This run uses the ASAP7 PDK with modified .lib files. The gates' delay, capacitance and power values were changed, so the results differ from those of the original ASAP7. The other PDK files (.lef, .gds, wire RC) are unchanged.

--- config.mk ---
export PLATFORM = asap7
export DESIGN_NAME = load_store_unit
export DESIGN_NICKNAME = d
export VERILOG_FILES = /design/src/rtl/load_store_unit.sv
export SDC_FILE = /design/constraint.sdc
export NUM_CORES = 1
export LEC_CHECK = 0
export ABC_AREA = 1
export BC_NLDM_LIB_FILES = /design/modified/asap7sc7p5t_AO_RVT_FF_nldm_211120.lib /design/modified/asap7sc7p5t_INVBUF_RVT_FF_nldm_220122.lib /design/modified/asap7sc7p5t_OA_RVT_FF_nldm_211120.lib /design/modified/asap7sc7p5t_SIMPLE_RVT_FF_nldm_211120.lib /design/modified/asap7sc7p5t_SEQ_RVT_FF_nldm_220123.lib
export BUFFER_PORTS_ARGS = -buffer_cell BUFx4_ASAP7_75t_R
export CAP_MARGIN = 10
export CORE_MARGIN = 1.2
export CORE_UTILIZATION = 40
export CORNER = BC
export CTS_CLUSTER_SIZE = 30
export DETAILED_ROUTE_END_ITERATION = 8
export GPL_TIMING_DRIVEN = 0
export SYNTH_ARGS = -nofsm -noshare
export SYNTH_HDL_FRONTEND = slang
export SYNTH_SLANG_ARGS = --single-unit
--- constraint.sdc ---
# times in ps, capacitances in fF
create_clock -name clk -period 723 [get_ports clk]
set_input_delay 36.15 -clock clk [delete_from_list [all_inputs] [get_ports clk]]
set_output_delay 36.15 -clock clk [all_outputs]
set_load 2 [all_outputs]
--- src/rtl/load_store_unit.sv ---
// Load/store unit: turns core byte/half/word accesses into whole-word memory
// cycles (read-modify-write for sub-word stores). Optional: LSU_BOUNDS_CHECK_EN.
module load_store_unit #(
    parameter int MEM_BYTES = 256
) (
    input  logic        clk,
    input  logic        reset,
    input  logic        req,
    input  logic        we,
    input  logic [1:0]  size,
    input  logic        sign_ext,
    input  logic [31:0] addr,
    input  logic [31:0] wdata,
    output logic        busy,
    output logic        done,
    output logic        err,
    output logic [31:0] rdata,
    output logic        MemRead,
    output logic        MemWrite,
    output logic [31:0] MemAddress,
    output logic [31:0] WriteData,
    input  logic [31:0] ReadData
);

`ifdef LSU_BOUNDS_CHECK_EN
    localparam logic BOUNDS_EN = 1'b1;
`else
    localparam logic BOUNDS_EN = 1'b0;
`endif
    localparam logic [31:0] MEM_LIMIT = 32'(MEM_BYTES);

    typedef enum logic [2:0] {
        S_IDLE  = 3'd0,
        S_READ  = 3'd1,
        S_WRITE = 3'd2,
        S_DONE  = 3'd3,
        S_ERR   = 3'd4
    } state_t;

    function automatic logic is_misaligned(input logic [1:0] sz, input logic [1:0] lo);
        logic bad;
        case (sz)
            2'b00:   bad = 1'b0;
            2'b01:   bad = lo[0];
            2'b10:   bad = (lo != 2'b00);
            default: bad = 1'b1;
        endcase
        return bad;
    endfunction

    function automatic logic [31:0] merge_lane(input logic [31:0] word, input logic [31:0] data,
                                               input logic [1:0] sz, input logic [1:0] lo);
        logic [31:0] merged;
        merged = word;
        case (sz)
            2'b00:   merged[{lo, 3'b000} +: 8] = data[7:0];
            2'b01:   merged[{lo[1], 4'b0000} +: 16] = data[15:0];
            default: merged = data;
        endcase
        return merged;
    endfunction

    function automatic logic [31:0] extract_lane(input logic [31:0] word, input logic [1:0] sz,
                                                 input logic [1:0] lo, input logic sx);
        logic [7:0]  lane_b;
        logic [15:0] lane_h;
        logic [31:0] result;
        lane_b = word[{lo, 3'b000} +: 8];
        lane_h = word[{lo[1], 4'b0000} +: 16];
        case (sz)
            2'b00:   result = {{24{sx & lane_b[7]}}, lane_b};
            2'b01:   result = {{16{sx & lane_h[15]}}, lane_h};
            default: result = word;
        endcase
        return result;
    endfunction

    state_t      state_r, state_s;
    logic        we_r, sign_ext_r;
    logic [1:0]  size_r, addr_lo_r;
    logic [31:0] wdata_r;
    logic        busy_r, done_r, err_r, mem_read_r, mem_write_r;
    logic [31:0] rdata_r, mem_address_r, write_data_r;
    logic        accept_s, reject_s;

    assign accept_s = (state_r == S_IDLE) && req;
    assign reject_s = is_misaligned(size, addr[1:0]) | (BOUNDS_EN & (addr >= MEM_LIMIT));

    // Next-state decode
    always_comb begin
        state_s = state_r;
        case (state_r)
            S_IDLE: begin
                if (!req) begin
                    state_s = S_IDLE;
                end else if (reject_s) begin
                    state_s = S_ERR;
                end else if (!we) begin
                    state_s = S_READ;
                end else if (size == 2'b10) begin
                    state_s = S_WRITE;
                end else begin
                    state_s = S_READ;
                end
            end
            S_READ: begin
                if (we_r) begin
                    state_s = S_WRITE;
                end else begin
                    state_s = S_DONE;
                end
            end
            S_WRITE: state_s = S_DONE;
            S_DONE:  state_s = S_IDLE;
            S_ERR:   state_s = S_IDLE;
            default: state_s = S_IDLE;
        endcase
    end

    // State register
    always_ff @(posedge clk or posedge reset) begin
        if (reset) begin
            state_r <= S_IDLE;
        end else begin
            state_r <= state_s;
        end
    end

    // Request fields captured at acceptance; live inputs are ignored afterwards
    always_ff @(posedge clk or posedge reset) begin
        if (reset) begin
            we_r       <= 1'b0;
            size_r     <= 2'b00;
            sign_ext_r <= 1'b0;
            addr_lo_r  <= 2'b00;
            wdata_r    <= 32'd0;
        end else if (accept_s) begin
            we_r       <= we;
            size_r     <= size;
            sign_ext_r <= sign_ext;
            addr_lo_r  <= addr[1:0];
            wdata_r    <= wdata;
        end
    end

    // Outputs are registered from the next state so they coincide with it;
    // async reset drops MemWrite at once so no partial write can commit.
    always_ff @(posedge clk or posedge reset) begin
        if (reset) begin
            busy_r        <= 1'b0;
            done_r        <= 1'b0;
            err_r         <= 1'b0;
            mem_read_r    <= 1'b0;
            mem_write_r   <= 1'b0;
            rdata_r       <= 32'd0;
            mem_address_r <= 32'd0;
            write_data_r  <= 32'd0;
        end else begin
            busy_r      <= (state_s != S_IDLE);
            done_r      <= (state_s == S_DONE) || (state_s == S_ERR);
            err_r       <= (state_s == S_ERR);
            mem_read_r  <= (state_s == S_READ);
            mem_write_r <= (state_s == S_WRITE);
            if (accept_s) begin
                mem_address_r <= {addr[31:2], 2'b00};
            end
            // The READ->WRITE edge merges the freshly read word with the store lane
            if ((state_r == S_IDLE) && (state_s == S_WRITE)) begin
                write_data_r <= wdata;
            end else if ((state_r == S_READ) && (state_s == S_WRITE)) begin
                write_data_r <= merge_lane(ReadData, wdata_r, size_r, addr_lo_r);
            end
            if ((state_r == S_READ) && (state_s == S_DONE)) begin
                rdata_r <= extract_lane(ReadData, size_r, addr_lo_r, sign_ext_r);
            end
        end
    end

    assign busy       = busy_r;
    assign done       = done_r;
    assign err        = err_r;
    assign rdata      = rdata_r;
    assign MemRead    = mem_read_r;
    assign MemWrite   = mem_write_r;
    assign MemAddress = mem_address_r;
    assign WriteData  = write_data_r;

endmodule
--- asap7_excerpts/config.mk ---
# Some lines of asap7/config.mk
# A value set with ?= is a default, which the design's own settings replace.
export DONT_USE_CELLS          = *x1p*_ASAP7* *xp*_ASAP7*
export DONT_USE_CELLS          += SDF* ICG*
export PLACE_DENSITY ?= 0.60
export MIN_ROUTING_LAYER       ?= M2
export MIN_CLK_ROUTING_LAYER   ?= M4
export MAX_ROUTING_LAYER       ?= M7
--- asap7_excerpts/tech.lef ---
# Some lines of asap7/lef/asap7_tech_1x_201209.lef
LAYER M2
  TYPE ROUTING ;
  DIRECTION HORIZONTAL ;
  WIDTH 0.018 ;
  PITCH 0.045 0.036 ;
END M2
LAYER M3
  TYPE ROUTING ;
  DIRECTION VERTICAL ;
  PITCH 0.036 ;
  WIDTH 0.018 ;
END M3
LAYER M4
  TYPE ROUTING ;
  DIRECTION HORIZONTAL ;
  PITCH 0.048 ;
  WIDTH 0.024 ;
END M4
LAYER M5
  TYPE ROUTING ;
  DIRECTION VERTICAL ;
  PITCH 0.048 ;
  WIDTH 0.024 ;
END M5
LAYER M6
  TYPE ROUTING ;
  DIRECTION HORIZONTAL ;
  PITCH 0.064 ;
  WIDTH 0.032 ;
END M6
LAYER M7
  TYPE ROUTING ;
  DIRECTION VERTICAL ;
  PITCH 0.064 ;
  WIDTH 0.032 ;
  TYPE ROUTING ;
  DIRECTION VERTICAL ;
END M7
# Some lines of asap7/lef/asap7sc7p5t_28_R_1x_220121a.lef
SITE asap7sc7p5t
  CLASS CORE ;
  SIZE 0.054 BY 0.270 ;
END asap7sc7p5t
--- asap7_excerpts/setRC.tcl ---
# Some lines of asap7/setRC.tcl
# kohm/um and fF/um, for estimates until the routed wires are extracted.
set_layer_rc -layer M2 -resistance 4.62311E-02 -capacitance 1.84542E-01
set_layer_rc -layer M3 -resistance 3.63251E-02 -capacitance 1.53955E-01
set_layer_rc -layer M4 -resistance 2.03083E-02 -capacitance 1.89434E-01
set_layer_rc -layer M5 -resistance 1.93005E-02 -capacitance 1.71593E-01
set_layer_rc -layer M6 -resistance 1.18619E-02 -capacitance 1.76146E-01
set_layer_rc -layer M7 -resistance 1.25311E-02 -capacitance 1.47030E-01
set_wire_rc -signal -resistance 3.23151E-02 -capacitance 1.73323E-01
set_wire_rc -clock -resistance 5.13971E-02 -capacitance 1.44549E-01
--- asap7_excerpts/modified/cells.lib ---
/* modified .lib: these are not the original PDK's values */
/* An excerpt, not the whole library; the values are the modified ones that the flow read. Cells:
   for some kinds of gate, the type with the most instances after synthesis of run 1. It also covers
   part of the worst setup path after layout of run 1. Some of that path's arcs have their delay
   table, with only the index points near the path's slews and loads. Of an arc's conditions, only
   those that set its delay on the path are kept. The other tables are samples, cut to their first
   index points. All files have the units and conditions of the first. Everything else is left out.
   */
/* /design/modified/asap7sc7p5t_AO_RVT_FF_nldm_211120.lib (modified) */
library (asap7sc7p5t_AO_RVT_FF_nldm_211120) {
  delay_model : table_lookup;
  capacitive_load_unit (1,ff);
  leakage_power_unit : "1pW";
  time_unit : "1ps";
  voltage_unit : "1V";
  nom_voltage : 0.77;
  lu_table_template (delay_template_7x7_x1) {
    variable_1 : input_net_transition;
    variable_2 : total_output_net_capacitance;
  }
  cell (AO21x1_ASAP7_75t_R) {
    area : 0.08748;
    leakage_power () {
      value : 104.979;
    }
    pin (Y) {
      direction : output;
      function : "(A1 * A2) + (B)";
      max_capacitance : 46.08;
      timing () {
        related_pin : "A1";
        timing_sense : positive_unate;
        timing_type : combinational;
        cell_rise (delay_template_7x7_x1) {
          index_1 ("5, 10");
          index_2 ("0.72, 1.44, 2.88");
          values ( \
            "13.6591, 16.1789, 20.6923", \
            "14.6317, 17.1556, 21.663" \
          );
        }
      }
    }
    pin (A1) {
      direction : input;
      capacitance : 0.613808;
      rise_capacitance : 0.613808;
      fall_capacitance : 0.605481;
    }
    pin (A2) {
      direction : input;
      capacitance : 0.627831;
      rise_capacitance : 0.627831;
      fall_capacitance : 0.627661;
    }
    pin (B) {
      direction : input;
      capacitance : 0.628118;
      rise_capacitance : 0.62055;
      fall_capacitance : 0.628118;
    }
  }
}
/* /design/modified/asap7sc7p5t_INVBUF_RVT_FF_nldm_220122.lib (modified) */
library (asap7sc7p5t_INVBUF_RVT_FF_nldm_211120) {
  lu_table_template (delay_template_7x7_x1) {
    variable_1 : input_net_transition;
    variable_2 : total_output_net_capacitance;
  }
  power_lut_template (power_template_7x7_x1) {
    variable_1 : input_transition_time;
    variable_2 : total_output_net_capacitance;
  }
  cell (BUFx2_ASAP7_75t_R) {
    area : 0.0729;
    leakage_power () {
      value : 132.207;
    }
    pin (Y) {
      direction : output;
      function : "A";
      max_capacitance : 92.16;
      timing () {
        related_pin : "A";
        timing_sense : positive_unate;
        timing_type : combinational;
        cell_fall (delay_template_7x7_x1) {
          index_1 ("5, 10, 20");
          index_2 ("5.76, 11.52, 23.04");
          values ( \
            "13.2063, 17.9268, 27.0788", \
            "14.3013, 19.0204, 28.1825", \
            "16.4344, 21.1249, 30.2819" \
          );
        }
      }
    }
    pin (A) {
      direction : input;
      capacitance : 0.750155;
      rise_capacitance : 0.750155;
      fall_capacitance : 0.749718;
    }
  }
  cell (INVx1_ASAP7_75t_R) {
    area : 0.04374;
    leakage_power () {
      value : 53.4906;
    }
    pin (Y) {
      direction : output;
      function : "!A";
      max_capacitance : 46.08;
      timing () {
        related_pin : "A";
        timing_sense : negative_unate;
        timing_type : combinational;
        cell_rise (delay_template_7x7_x1) {
          index_1 ("5, 10, 20");
          index_2 ("0.72, 1.44, 2.88");
          values ( \
            "4.58177, 6.32393, 9.73535", \
            "5.88563, 7.80744, 11.2035", \
            "7.73084, 10.2836, 14.3061" \
          );
        }
      }
      internal_power () {
        related_pin : "A";
        rise_power (power_template_7x7_x1) {
          index_1 ("5, 10, 20");
          index_2 ("0.72, 1.44, 2.88");
          values ( \
            "0.288811, 0.297449, 0.304536", \
            "0.278075, 0.283274, 0.288535", \
            "0.281825, 0.283857, 0.285551" \
          );
        }
      }
    }
    pin (A) {
      direction : input;
      capacitance : 0.622182;
      rise_capacitance : 0.622147;
      fall_capacitance : 0.622182;
    }
  }
}
/* /design/modified/asap7sc7p5t_OA_RVT_FF_nldm_211120.lib (modified) */
library (asap7sc7p5t_OA_RVT_FF_nldm_211120) {
  lu_table_template (delay_template_7x7_x1) {
    variable_1 : input_net_transition;
    variable_2 : total_output_net_capacitance;
  }
  power_lut_template (power_template_7x7_x1) {
    variable_1 : input_transition_time;
    variable_2 : total_output_net_capacitance;
  }
  cell (OAI21x1_ASAP7_75t_R) {
    area : 0.11664;
    leakage_power () {
      value : 153.845;
    }
    pin (Y) {
      direction : output;
      function : "(!A1 * !A2) + (!B)";
      max_capacitance : 46.08;
      internal_power () {
        related_pin : "B";
        when : "(!A1 * A2)";
        rise_power (power_template_7x7_x1) {
          index_1 ("5, 10, 20");
          index_2 ("0.72, 1.44, 2.88");
          values ( \
            "0.488681, 0.49813, 0.511272", \
            "0.47736, 0.483062, 0.49511", \
            "0.477495, 0.481823, 0.486331" \
          );
        }
      }
    }
    pin (A1) {
      direction : input;
      capacitance : 1.35074;
      rise_capacitance : 1.35074;
      fall_capacitance : 1.33516;
    }
    pin (A2) {
      direction : input;
      capacitance : 1.17602;
      rise_capacitance : 1.17459;
      fall_capacitance : 1.17602;
    }
    pin (B) {
      direction : input;
      capacitance : 1.50299;
      rise_capacitance : 1.50231;
      fall_capacitance : 1.50299;
    }
  }
  cell (OAI22x1_ASAP7_75t_R) {
    area : 0.1458;
    pin (Y) {
      direction : output;
      function : "(!A1 * !A2) + (!B1 * !B2)";
      max_capacitance : 46.08;
      timing () {
        related_pin : "A1";
        timing_sense : negative_unate;
        timing_type : combinational;
        when : "(!A2 * B1 * !B2)";
        cell_fall (delay_template_7x7_x1) {
          index_1 ("5, 10, 20");
          index_2 ("0.72, 1.44");
          values ( \
            "5.10329, 6.14599", \
            "6.15095, 7.20314", \
            "7.75866, 9.0762" \
          );
        }
      }
    }
    pin (A1) {
      direction : input;
      capacitance : 1.30543;
      rise_capacitance : 1.28761;
      fall_capacitance : 1.30543;
    }
    pin (A2) {
      direction : input;
      capacitance : 1.45536;
      rise_capacitance : 1.45536;
      fall_capacitance : 1.45431;
    }
    pin (B1) {
      direction : input;
      capacitance : 1.20379;
      rise_capacitance : 1.20228;
      fall_capacitance : 1.20379;
    }
    pin (B2) {
      direction : input;
      capacitance : 1.36169;
      rise_capacitance : 1.36169;
      fall_capacitance : 1.34376;
    }
  }
}
/* /design/modified/asap7sc7p5t_SIMPLE_RVT_FF_nldm_211120.lib (modified) */
library (asap7sc7p5t_SIMPLE_RVT_FF_nldm_250407) {
  lu_table_template (delay_template_7x7) {
    variable_1 : input_net_transition;
    variable_2 : total_output_net_capacitance;
  }
  cell (AND2x2_ASAP7_75t_R) {
    area : 0.08748;
    cell_leakage_power : 174.554;
    leakage_power () {
      value : 174.554;
    }
    pin (Y) {
      direction : output;
      function : "(A * B)";
      max_capacitance : 92.16;
      timing () {
        related_pin : "A";
        timing_sense : positive_unate;
        timing_type : combinational;
        cell_rise (delay_template_7x7) {
          index_1 ("5, 10");
          index_2 ("1.44, 2.88, 5.76");
          values ( \
            "12.754, 14.9379, 18.7051", \
            "13.6053, 15.7871, 19.5493" \
          );
        }
      }
    }
    pin (A) {
      direction : input;
      capacitance : 0.497664;
      rise_capacitance : 0.497664;
      fall_capacitance : 0.487728;
    }
    pin (B) {
      direction : input;
      capacitance : 0.50777;
      rise_capacitance : 0.507002;
      fall_capacitance : 0.50777;
    }
  }
  cell (NAND2x1_ASAP7_75t_R) {
    area : 0.08748;
    cell_leakage_power : 151.887;
    leakage_power () {
      value : 151.887;
    }
    pin (Y) {
      direction : output;
      function : "(!A) + (!B)";
      max_capacitance : 46.08;
      timing () {
        related_pin : "B";
        timing_sense : negative_unate;
        timing_type : combinational;
        cell_rise (delay_template_7x7) {
          index_1 ("5, 10, 20, 40");
          index_2 ("0.72, 1.44, 2.88");
          values ( \
            "7.28864, 9.72515, 14.3643", \
            "9.13053, 11.6022, 16.2515", \
            "11.7541, 15.0228, 20.1998", \
            "15.5957, 19.8783, 26.6747" \
          );
        }
      }
    }
    pin (A) {
      direction : input;
      capacitance : 0.981872;
      rise_capacitance : 0.981872;
      fall_capacitance : 0.951232;
    }
    pin (B) {
      direction : input;
      capacitance : 0.9833;
      rise_capacitance : 0.981835;
      fall_capacitance : 0.9833;
    }
  }
  cell (NOR2x1_ASAP7_75t_R) {
    area : 0.08748;
    cell_leakage_power : 106.425;
    leakage_power () {
      value : 106.425;
    }
    pin (Y) {
      direction : output;
      function : "(!A * !B)";
      max_capacitance : 46.08;
      timing () {
        related_pin : "A";
        timing_sense : negative_unate;
        timing_type : combinational;
        cell_rise (delay_template_7x7) {
          index_1 ("5, 10, 20");
          index_2 ("0.72, 1.44");
          values ( \
            "8.71783, 11.145", \
            "10.2837, 12.7884", \
            "12.3011, 15.2874" \
          );
        }
      }
    }
    pin (A) {
      direction : input;
      capacitance : 1.38359;
      rise_capacitance : 1.33699;
      fall_capacitance : 1.38359;
    }
    pin (B) {
      direction : input;
      capacitance : 1.40232;
      rise_capacitance : 1.40232;
      fall_capacitance : 1.39983;
    }
  }
  cell (OR4x1_ASAP7_75t_R) {
    area : 0.10206;
    cell_leakage_power : 105.167;
    leakage_power () {
      value : 105.167;
    }
    pin (Y) {
      direction : output;
      function : "(A) + (B) + (C) + (D)";
      max_capacitance : 46.08;
      timing () {
        related_pin : "A";
        timing_sense : positive_unate;
        timing_type : combinational;
        cell_fall (delay_template_7x7) {
          index_1 ("40, 80");
          index_2 ("0.72, 1.44, 2.88");
          values ( \
            "23.0517, 25.3057, 28.9372", \
            "28.6183, 30.8543, 34.4746" \
          );
        }
      }
    }
    pin (A) {
      direction : input;
      capacitance : 0.610945;
      rise_capacitance : 0.610945;
      fall_capacitance : 0.609503;
    }
    pin (B) {
      direction : input;
      capacitance : 0.57069;
      rise_capacitance : 0.559994;
      fall_capacitance : 0.57069;
    }
    pin (C) {
      direction : input;
      capacitance : 0.569471;
      rise_capacitance : 0.557689;
      fall_capacitance : 0.569471;
    }
    pin (D) {
      direction : input;
      capacitance : 0.586312;
      rise_capacitance : 0.573503;
      fall_capacitance : 0.586312;
    }
  }
  cell (TIEHIx1_ASAP7_75t_R) {
    area : 0.04374;
    cell_leakage_power : 1.41835;
    leakage_power () {
      value : 1.41835;
    }
    pin (H) {
      direction : output;
      function : "1";
    }
  }
}
/* /design/modified/asap7sc7p5t_SEQ_RVT_FF_nldm_220123.lib (modified) */
library (asap7sc7p5t_SEQ_RVT_FF_nldm_220123) {
  lu_table_template (delay_template_7x7) {
    variable_1 : input_net_transition;
    variable_2 : total_output_net_capacitance;
  }
  power_lut_template (passive_power_template_7x1) {
    variable_1 : input_transition_time;
  }
  cell (DFFASRHQNx1_ASAP7_75t_R) {
    area : 0.37908;
    leakage_power () {
      value : 303.167;
    }
    pin (QN) {
      direction : output;
      function : "IQN";
      max_capacitance : 46.08;
      timing () {
        related_pin : "CLK";
        timing_sense : non_unate;
        timing_type : rising_edge;
        cell_rise (delay_template_7x7) {
          index_1 ("10, 20");
          index_2 ("1.44, 2.88, 5.76");
          values ( \
            "46.6211, 53.0951, 63.8354", \
            "49.6272, 56.1006, 66.8443" \
          );
        }
      }
    }
    pin (CLK) {
      direction : input;
      capacitance : 0.613845;
      rise_capacitance : 0.613845;
      fall_capacitance : 0.613609;
      internal_power () {
        when : "(!D * !RESETN * !SETN * !QN)";
        rise_power (passive_power_template_7x1) {
          index_1 ("5, 10, 20");
          values ( \
            "0.384675, 0.379109, 0.373718" \
          );
        }
      }
    }
    pin (D) {
      direction : input;
      capacitance : 0.760583;
      rise_capacitance : 0.760583;
      fall_capacitance : 0.757023;
    }
    pin (RESETN) {
      direction : input;
      capacitance : 0.979549;
      rise_capacitance : 0.979549;
      fall_capacitance : 0.97637;
    }
    pin (SETN) {
      direction : input;
      capacitance : 1.42064;
      rise_capacitance : 1.41777;
      fall_capacitance : 1.42064;
    }
    ff (IQN,IQNN) {
      clear : "!SETN";
      clocked_on : "CLK";
      next_state : "!D";
      preset : "!RESETN";
    }
  }
}
The following results are with the modified .lib, not the original.
Word level (Yosys, flattened, before mapping) --
Cells that the tools add are included.
Word-level totals: flip-flop bits (word level) 140, latch bits 0, bits in writable memories 0, memory bits (read-only) 0, input port bits 103, output and inout port bits 101, logic and storage cells 57, memories 0
Operators by class: add/subtract/negate cells 2, $mul 0, div/mod/pow operators 0, order comparisons 0, equal/unequal tests 9, shift operators 6, multiplexer cells 13, bitwise logic cells 2, reductions and logical operators 11
Operators by type and width (count):
- $pmux W32 S2 | 2
- $bwmux W32 | 2
- $mux W32 | 2
- $shift A16 B7 Y32 const A | 1
- $shift A8 B7 Y32 const A | 1
- $shiftx A16 B7 Y32 | 1
- $shiftx A32 B6 Y16 | 1
- $shiftx A32 B6 Y8 | 1
- $shiftx A8 B7 Y32 | 1
- $neg A5 Y7 | 2
- $eq A3 B2 Y1 const B | 3
- $pmux W3 S3 | 1
- $eq A3 B1 Y1 const B | 2
- $mux W3 | 2
- $eq A2 B1 Y1 const B | 2
- $logic_and A1 B1 Y1 | 4
- $logic_not A2 Y1 | 2
- $mux W2 | 2
- $reduce_bool A2 Y1 | 2
- $eq A3 B3 Y1 const B | 1
- $logic_not A3 Y1 | 1
- $pmux W1 S3 | 1
- $reduce_bool A3 Y1 | 1
- $and A1 B1 Y1 | 2
- 3 further kinds | 3

Longest topological paths before layout --
Gate-level depths: netlist of run 1.
word-level depth 10, gate-level depth with buffers 11, gate-level depth less buffers 8

Worst setup path after synthesis of run 1 --
No wires, ideal clock.
kind reg-to-reg, start register addr_lo_r[0], end register rdata_r[16], in the netlist rdata[16], library setup time 16.1 ps, arrival time 171.1 ps, required time 706.9 ps, path slack 535.8 ps, stages on the path, launching flop included 12, buffers on the path 3, period minus slack after synthesis 187.2 ps, path through DFFASRHQNx1 BUFx4f AND2x2 BUFx6f INVx3 OA22x2 INVx2 OAI21x1 OAI21x1 BUFx3 OAI21x1 INVx2
On the way: cells in the longest elaborated chain, start to end 3
Ends and longest elaborated chain:
- from (decl) | line 80 | logic [1:0] size_r, addr_lo_r;
- from (signal assigned) | line 141 | addr_lo_r <= addr[1:0];
- $shiftx A32 B6 Y8 | line 68 | lane_b = word[{lo, 3'b000} +: 8];
- $and A1 B1 Y1 | line 71 | 2'b00: result = {{24{sx & lane_b[7]}}, lane_b};
- $pmux W32 S2 | line 70 | case (sz)
- to (signal assigned) | line 174 | rdata_r <= extract_lane(ReadData, size_r, addr_lo_r, sign_ext_r);
- to (decl) | line 83 | logic [31:0] rdata_r, mem_address_r, write_data_r;
No other way between the ends. A chain may end at the register's enable or synchronous reset.

Worst setup path after layout of run 1 --
start register size_r[1], end register rdata_r[0], in the netlist rdata[0]
On the way: cells in the longest elaborated chain, start to end 2, elaborated cells between the ends (all ways) 3, classes of those cells 1 x eq/ne; 1 x mux; 1 x reduce/logical
Ends and longest elaborated chain:
- from (decl) | line 80
- from (signal assigned) | line 139 | size_r <= size;
- $eq A2 B1 Y1 or $logic_not A2 Y1 (tied branches) | line 70
- $pmux W32 S2 * | line 70
Mark *: on every way between the ends. The rest lies on a longest branch, timed or not.

The excerpt's cells in the synthesized netlist of run 1 --
Cells by type:
- INVx1 | count 215, total area 9.404 um^2
- OAI21x1 | count 196, total area 22.861 um^2
- DFFASRHQNx1 | count 139, total area 52.692 um^2
- NAND2x1 | count 89, total area 7.786 um^2
- AO21x1 | count 67, total area 5.861 um^2
- AND2x2 | count 63, total area 5.511 um^2
- BUFx2 | count 58, total area 4.228 um^2
- OAI22x1 | count 25, total area 3.645 um^2
- OR4x1 | count 14, total area 1.429 um^2
- NOR2x1 | count 13, total area 1.137 um^2
- TIEHIx1 | count 1, total area 0.044 um^2
- types not in the excerpt (15) | count 133, total area 12.903 um^2
- all cells | count 1013, total area 127.502 um^2

Slew, load and delay along the final worst setup path of run 1 --
Extracted parasitics: loads include the wires, and delays are computed at the effective capacitance, not at the whole load.
Launch: kind reg-to-reg, clock arrival at the launching flip-flop 47.9 ps
Arc by arc:
- DFFASRHQNx1 | timing arc CLK -> QN, edges rise -> rise, wire delay to the input 0.0 ps, input slew 11.1 ps, fanout 5, load capacitance 4.93 fF, arc delay 60.7 ps
- INVx1 | timing arc A -> Y, edges rise -> fall, wire delay to the input 0.3 ps, input slew 45.4 ps, fanout 10, load capacitance 8.19 fF, arc delay 30.0 ps
- OR4x1 | timing arc A -> Y, edges fall -> fall, wire delay to the input 0.4 ps, input slew 44.8 ps, fanout 1, load capacitance 0.88 fF, arc delay 24.2 ps
- BUFx2 | timing arc A -> Y, edges fall -> fall, wire delay to the input 0.1 ps, input slew 8.6 ps, fanout 6, load capacitance 8.80 fF, arc delay 15.1 ps
- NAND2x1 | timing arc B -> Y, edges fall -> rise, wire delay to the input 0.2 ps, input slew 19.1 ps, fanout 2, load capacitance 1.50 fF, arc delay 14.9 ps
- INVx1 | timing arc A -> Y, edges rise -> fall, wire delay to the input 0.1 ps, input slew 20.3 ps, fanout 6, load capacitance 8.01 fF, arc delay 23.1 ps
- OAI21x1 | timing arc A2 -> Y, edges fall -> rise, wire delay to the input 0.4 ps, input slew 39.6 ps, fanout 1, load capacitance 1.83 fF, arc delay 11.9 ps
- OAI22x1 | timing arc A1 -> Y, edges rise -> fall, wire delay to the input 0.3 ps, input slew 14.9 ps, fanout 1, load capacitance 0.69 fF, arc delay 6.9 ps
- INVx1 | timing arc A -> Y, edges fall -> rise, wire delay to the input 0.1 ps, input slew 8.1 ps, fanout 1, load capacitance 0.85 fF, arc delay 5.7 ps
At the end point: arrival time 242.3 ps, required time 752.7 ps, path slack 510.4 ps

The following results are with the modified .lib, not the original.
==> out/results.ini, run 1 <==
[critical_path]
crit_cells = 8
cp_top_family = buffers and inverters
crit_path_frequent_cell = INVx1
endpoint_kind = register
cp_max_fo = 10
critPathLaunch = size_r[1]
ff2ff_path_depth = 8
crit_chain = INVx1, OR4x1, BUFx2, NAND2x1, INVx1, OAI21x1, OAI22x1, INVx1
cpPeakStageDelay_ps = 61
cp-start-kind = register
path_class = register to register
cp.required_ps = 753
crit_buf_inv = 4
arrival_ps = 242
crit_end = rdata[0]
slowest_stage = DFFASRHQNx1
r2r_end = rdata[0]
timing.rr.start = size_r[1]
reg2reg_slack_ps = 510

[hold_path]
hold_class = input port to asynchronous set/reset pin

[yosys]
synth-main-ff-cell = DFFASRHQNx1
syn_inst = 1013
synth_compound_area_share_pct = 31.6
netlist.area_leader.share_pct = 41.3
syn_avg_cell_area_sq_um = 0.126
ys_seq_area_share_pct = 41.3
synth_comb_area_leader = compound AO/OA/AOI/OAI gates
ys_ff_latch = 139
yosysWarnings = 1
synthAdderAreaFrac_pct = 0
async_flop_share_pct = 100
synthTopCellsByArea = DFFASRHQNx1 (41%), OAI21x1 (18%), INVx1 (7.4%)
synth_top_cell_by_area = DFFASRHQNx1
synth_cell_type_count = 26
syn_area_sq_um = 128
yosys.area_share.simple_pct = 14.8
synthXorXnorAreaFrac_pct = 0

[global_routing]
overflow = 0
grt_pass1_wl_um = 5280
grt_pass1_vias = 9458
grt.total_usage_pct = 10.5
grt_max_degree = 43

[timing]
worst_pin_slew_ps = 88.0
drv_slew = 0
setup_violations = 0
relSlewSlack_pct = 72.5
clock_skew_ps = 4.13
whs_ps = 3.14
period_minus_slack_ps = 213
fmax_ghz = 4.70
finalHoldViolations = 0
rsz0062_at_grt = no
finalWorstSetupSlack_ps = 510
min_period_over_period_pct = 29.4
fin_setup_tns_ps = 0

[cts]
post_cts_resized = 0
clockRootBuffer = BUFx4
cts_setup_buffers = 0
clock_latency_ps = 48
clock_path_buffers = 2
numCtsBuffers = 17
cts_tree = built
cts_max_level = 4
cts.reportedPaths.clkPinSlew_ps = 11
clock_sinks = 139

[route]
wl_m4_um = 378
avgRoutedWirePerCell_um = 2.26
dr_wl_m3_um = 1650
first_iter_violations = 155
dr.pass1.iters = 4
drt-vias-per-instance = 6.59
routed_wl_um = 3490
vias = 10100
wl_m2_um = 1340
final_antenna_net_count = 0
drc_errors = 0

[pwr]
p_leak_nw = 136
ir_drop_mv = 3.55
finalPower_mw = 2.62
p_per_area_nw_per_um2 = 15800

[placement]
place_worst_setup_slack_ps = 515
port_buffers = 201
place.gp.congestion = 0.577
place_hpwl_um = 2840

[layout]
multi_input_comb_area_sq_um = 59.2
drive_gt1_share_pct = 34.3
register_area_sq_um = 52.7
final_cell_mix = INVx1 (215), BUFx4 (202), OAI21x1 (196)
post-route-util_pct = 53.2
nets = 1500
layout_commonest_cell = INVx1
syn_to_final_growth_pct = 30.2
nFillCells = 1813
antenna_cells = 0

[floorplan]
io_pins = 204
initial_core_util_pct = 40.9
die_area_sq_um = 410
core_area_sq_um = 312
dieHeight_um = 20.3
die_w_um = 20.3
rows = 65

[outcome]
status = finished, final reports clean

[run]
maxCapViolCount = 0

kinds of logic after synthesis:
family                 Yosys count
AOI/OAI and AO/OA              364
buffers and inverters          299
and+or+nand+nor                209
DFF                            139
other                            2
power breakdown:
group,switching (mW),internal (mW)
Combinational,0.841,0.779
Clock,0.146,0.192
Sequential,0.0838,0.576
cells in the mapped netlist (13+ instances only):
master and instances:
BUFx2 58, OAI22x1 25, AND3x1 18, NOR2x1 13, DFFASRHQNx1 139, INVx1 215, OA21x2 66, AND2x2 63
OR4x1 14, OAI21x1 196, AO21x1 67, NAND2x1 89, INVx2 17
final cells by class:
cell class	instances	share of cell area [%]
plain buffers	66	3.02
clock buffers	20	2.35
clock inverters	12	0.747
inverters	233	6.33
multi-input cells	573	35.7
flip-flops and latches	139	31.7
well taps	130	2.28
tie cells	141	3.72
repair buffers	226	14.1
per-layer routing:
layer | part of all wire [%] | track usage [%]
M2 | 38 | 23.7
M6 | 0 | 0
M3 | 47 | 20.4
M7 | 0 | 0
M4 | 11 | 4.51
M5 | 3.5 | 2.92
worst reg2reg max path, stage by stage (launching register included):
cell and delay, ps:
DFFASRHQNx1 61, INVx1 30, OR4x1 25, BUFx2 15, NAND2x1 15, INVx1 23, OAI21x1 12, OAI22x1 7
INVx1 6
stage by stage:
stage	instances	cell area, sq um
after floorplan	1152	134
after global placement	1483	158
after detailed placement	1486	159
after CTS	1540	166
after global routing	1540	166
final	1540	166
worst min-delay path by stage:
stage	slack, ps	depth (start not counted)	start	endpoint
after global placement	39	1	rdata[4]	rdata[4]
final	3	3	reset	MemAddress[9]
after detailed placement	39	1	rdata[4]	rdata[4]
after global routing	2	3	reset	MemAddress[6]
after CTS	2	3	reset	MemAddress[9]
after floorplan	36	1	wdata[29]	wdata_r[29]
sequential cells by signal, summed over array words and instances (netlist names):
signal	flops
busy	1
MemRead	1
done	1
MemWrite	1
wdata_r	32
WriteData	32
addr_lo_r	2
rdata	32
err	1
sign_ext_r	1
MemAddress	30
we_r	1
size_r	2
state_r	2
timing repair:
item,CTS,global route
endpoints found under the setup margin,0,0
hold endpoints to repair,39,0
hold buffers,22,0
Power figures use the tool's default switching activity.
==> run 2, diff against run 1 <==
Settings changed: ABC_AREA 1 to 0, PLACE_DENSITY set to 0.66.
Clock period 723 ps to 190 ps, I/O delays scaled along.
The following results are with the modified .lib, not the original.
==> run 2 against run 1 <==
Count of clock-buffer cells in the layout shrank 2. Global-route usage rose by 0.70 points. Synthesized cell count decreased by 24%. The flow now finishes with violations (negative hold slack, negative setup slack). Die area is 12% lower. Sequential power grew to 3.7 times the previous value. Final area increased by 5.9%.
==> out/results.ini, run 2 <==
[outcome]
status = finished with violations
violations = negative hold slack, negative setup slack

[yosys]
synth-main-ff-cell = DFFASRHQNx1
synthTopCellsByCount = DFFASRHQNx1 (139), INVx1 (134), OA21x2 (103)
syn_avg_cell_area_sq_um = 0.143  ; +14%
yosysWarnings = 1  ; unchanged
syn_inst = 767  ; -24%
syn_area_sq_um = 110  ; -14%
synthTopCellsByArea = DFFASRHQNx1 (48%), OA21x2 (9.6%), INVx1 (5.3%)
yosys.cell_count.top_type = DFFASRHQNx1
ys_seq_area_share_pct = 47.9  ; +6.6 points
async_flop_share_pct = 100  ; unchanged
synth_cell_type_count = 39  ; +50%
ys_ff_latch = 139  ; unchanged
synth_top_cell_by_area = DFFASRHQNx1
netlist.area_leader.share_pct = 47.9  ; +6.6 points

[floorplan]
dieHeight_um = 19.0  ; -6.3%
die_area_sq_um = 360  ; -12%
die_w_um = 19.0  ; -6.3%
rows = 60  ; -7.7%
initial_core_util_pct = 41.1  ; +0.20 points
core_area_sq_um = 268  ; -14%
io_pins = 204  ; unchanged

[timing]
period_minus_slack_ps = 197  ; -16.1 ps
worst_pin_slew_ps = 103  ; +15.5 ps
relSlewSlack_pct = 67.7  ; -4.8 points
finalHoldViolations = 1  ; +1
rsz0062_at_grt = yes
clock_skew_ps = 9.54  ; +5.42 ps
finalWorstSetupSlack_ps = -6.51  ; -517 ps
whs_ps = -0.246  ; -3.38 ps
fmax_ghz = 5.09  ; +8.2%
drv_slew = 0  ; unchanged
min_period_over_period_pct = 103  ; +74 points
setup_violations = 25  ; +25

[cts]
clock_latency_ps = 50  ; +2 ps
cts_tree = built
clock_sinks = 139  ; unchanged
cts.reportedPaths.clkPinSlew_ps = 11  ; about the same
clockRootBuffer = BUFx4
clock_path_buffers = 2  ; unchanged
numCtsBuffers = 17  ; unchanged
cts_max_level = 4  ; unchanged

[route]
wl_m2_um = 1250  ; -6.7%
vias = 10700  ; +6.0%
avgRoutedWirePerCell_um = 2.15  ; -4.9%
drt-vias-per-instance = 6.52  ; -0.92%
dr.pass1.iters = 4  ; unchanged
dr_wl_m3_um = 1750  ; +6.3%
drc_errors = 0  ; unchanged
final_antenna_net_count = 0  ; unchanged
wl_m4_um = 399  ; +5.6%
routed_wl_um = 3550  ; +1.7%
first_iter_violations = 283  ; +83%

[run]
maxCapViolCount = 0  ; unchanged

[pwr]
finalPower_mw = 9.41  ; +260%
p_leak_nw = 152  ; +12%
ir_drop_mv = 22.2  ; +530%
pwr-share-seq_pct = 25.8  ; +0.6 points
switching_share_pct = 33.7  ; -7.2 points
p_sw_mw = 3.17  ; +200%
p_int_mw = 6.24  ; +300%
combPwrFrac_pct = 60.4  ; -1.5 points
p_per_area_nw_per_um2 = 53500  ; +240%
clkPwrFrac_pct = 13.9  ; +1.0 points

[critical_path]
crit_chain = BUFx3, BUFx3, XOR2x2, AO21x2, BUFx6f, NAND2x2, BUFx3, BUFx3, AO221x1
cp-start-kind = register
crit_path_frequent_cell = BUFx3
cpPeakStageDelay_ps = 49  ; -12 ps
arrival_ps = 226  ; -16 ps
path_class = register to register
endpoint_kind = register
cp_max_fo = 5  ; -5
cp.required_ps = 220  ; -533 ps
slowest_stage = DFFASRHQNx1
cp_top_family = buffers and inverters
crit_buf_inv = 5  ; +1

[placement]
place_hpwl_um = 2440  ; -14%
dp.cells = 1229  ; -17%
place.gp.congestion = 0.572  ; -1.0%
port_buffers = 201  ; unchanged

[layout]
drive_gt1_share_pct = 59.1  ; +25 points
final_cell_mix = BUFx2 (409), BUFx4 (202), DFFASRHQNx1 (139), TIEHIx1 (139), INVx1 (130)
post-route-util_pct = 65.7  ; +12 points
layout_commonest_cell = BUFx2
antenna_cells = 0  ; unchanged
syn_to_final_growth_pct = 59.8
fin_cells = 1647  ; +6.9%
nets = 1618  ; +7.9%

[global_routing]
grt_pass1_vias = 9515  ; +0.60%
grt_max_degree = 56  ; +30%
overflow = 0  ; unchanged
grt_pass1_wl_um = 5120  ; -3.1%
grt.total_usage_pct = 11.2  ; +0.70 points

[hold_path]
hold_class = input port to register

[run 2: cell type report]
cell class,instances,area [sq um]
sequential,139,52.7
inverter,136,6.08
buffer,51,3.97
clock buffer,18,3.54
clock inverter,13,2.43
fill,1385,91.9
multi-input combinational,438,47.4
tap,120,3.50
timing repair buffer,591,50.0
tie,141,6.17
[run 2: repair_timing]
action | in CTS | in global routing
setup endpoints to repair | 57 | 65
pin swaps | 4 | 8
endpoints found under the hold margin | 166 | 87
gates cloned | 0 | 2
setup buffers | 16 | 5
hold buffers | 258 | 108
resized for setup | 0 | 9
[run 2: power groups by stage]
stage / registers [mW] / logic [mW] / clock network, mW
after CTS: 2.42 / 5.55 / 1.31
after floorplan: 2.43 / 3.66 / 0
after global placement: 2.48 / 4.82 / 0
after detailed placement: 2.47 / 4.85 / 0
final: 2.42 / 5.68 / 1.31
after global routing: 2.44 / 5.86 / 1.34
[run 2: worst paths after layout]
path                       depth (start not counted)  slack (ps)        endpoint         start
max                                                9          -7   WriteData[24]    state_r[0]
min                                                4        -0.2             err           req
max reg2reg                                        9          -7   WriteData[24]    state_r[0]
min reg2reg                                        1          41    WriteData[6]  WriteData[6]
max in group asynchronous                          7         135    WriteData[7]         reset
min in group asynchronous                          7           6  MemAddress[26]         reset
[run 2: kinds of logic (layout without fill, tap and decap cells)]
logic type	Yosys count	after routing	synth area share, %
compound gates	235	235	25.7
simple gates	202	202	17.1
buf+inv	188	809	9.11
flops	139	139	47.9
other cells	2	141	0.0795
xor+xnor	1	1	0.146
[run 2: per-layer routing]
layer  vias to the layer above  part of all wire [%]  global-route usage, %
M1                        3959                     -                      -
M2                        5775                    35                   26.3
M3                         866                    49                   22.7
M4                         146                    11                   2.83
M5                           0                   4.1                   3.16
M6                           0                     0                      0
M7                           -                     0                      0
[run 2: worst min-delay path, stage by stage]
cell and delay (ps):
BUFx4 11, AND4x1 12, BUFx2 15, AND3x1 14
[run 2: metrics by stage]
| stage | worst slack (ps) | cell area (sq um) | TNS, ps |
|---|---|---|---|
| finish | -6.51 | 176 | -92.2 |
| global route | -7.03 | 176 | -118 |
| CTS | -1.11 | 167 | -1.11 |
| detailed placement | -42.1 | 141 | -1612 |
| global placement | -39.7 | 140 | -1932 |
| floorplan | -17.1 | 116 | -493 |
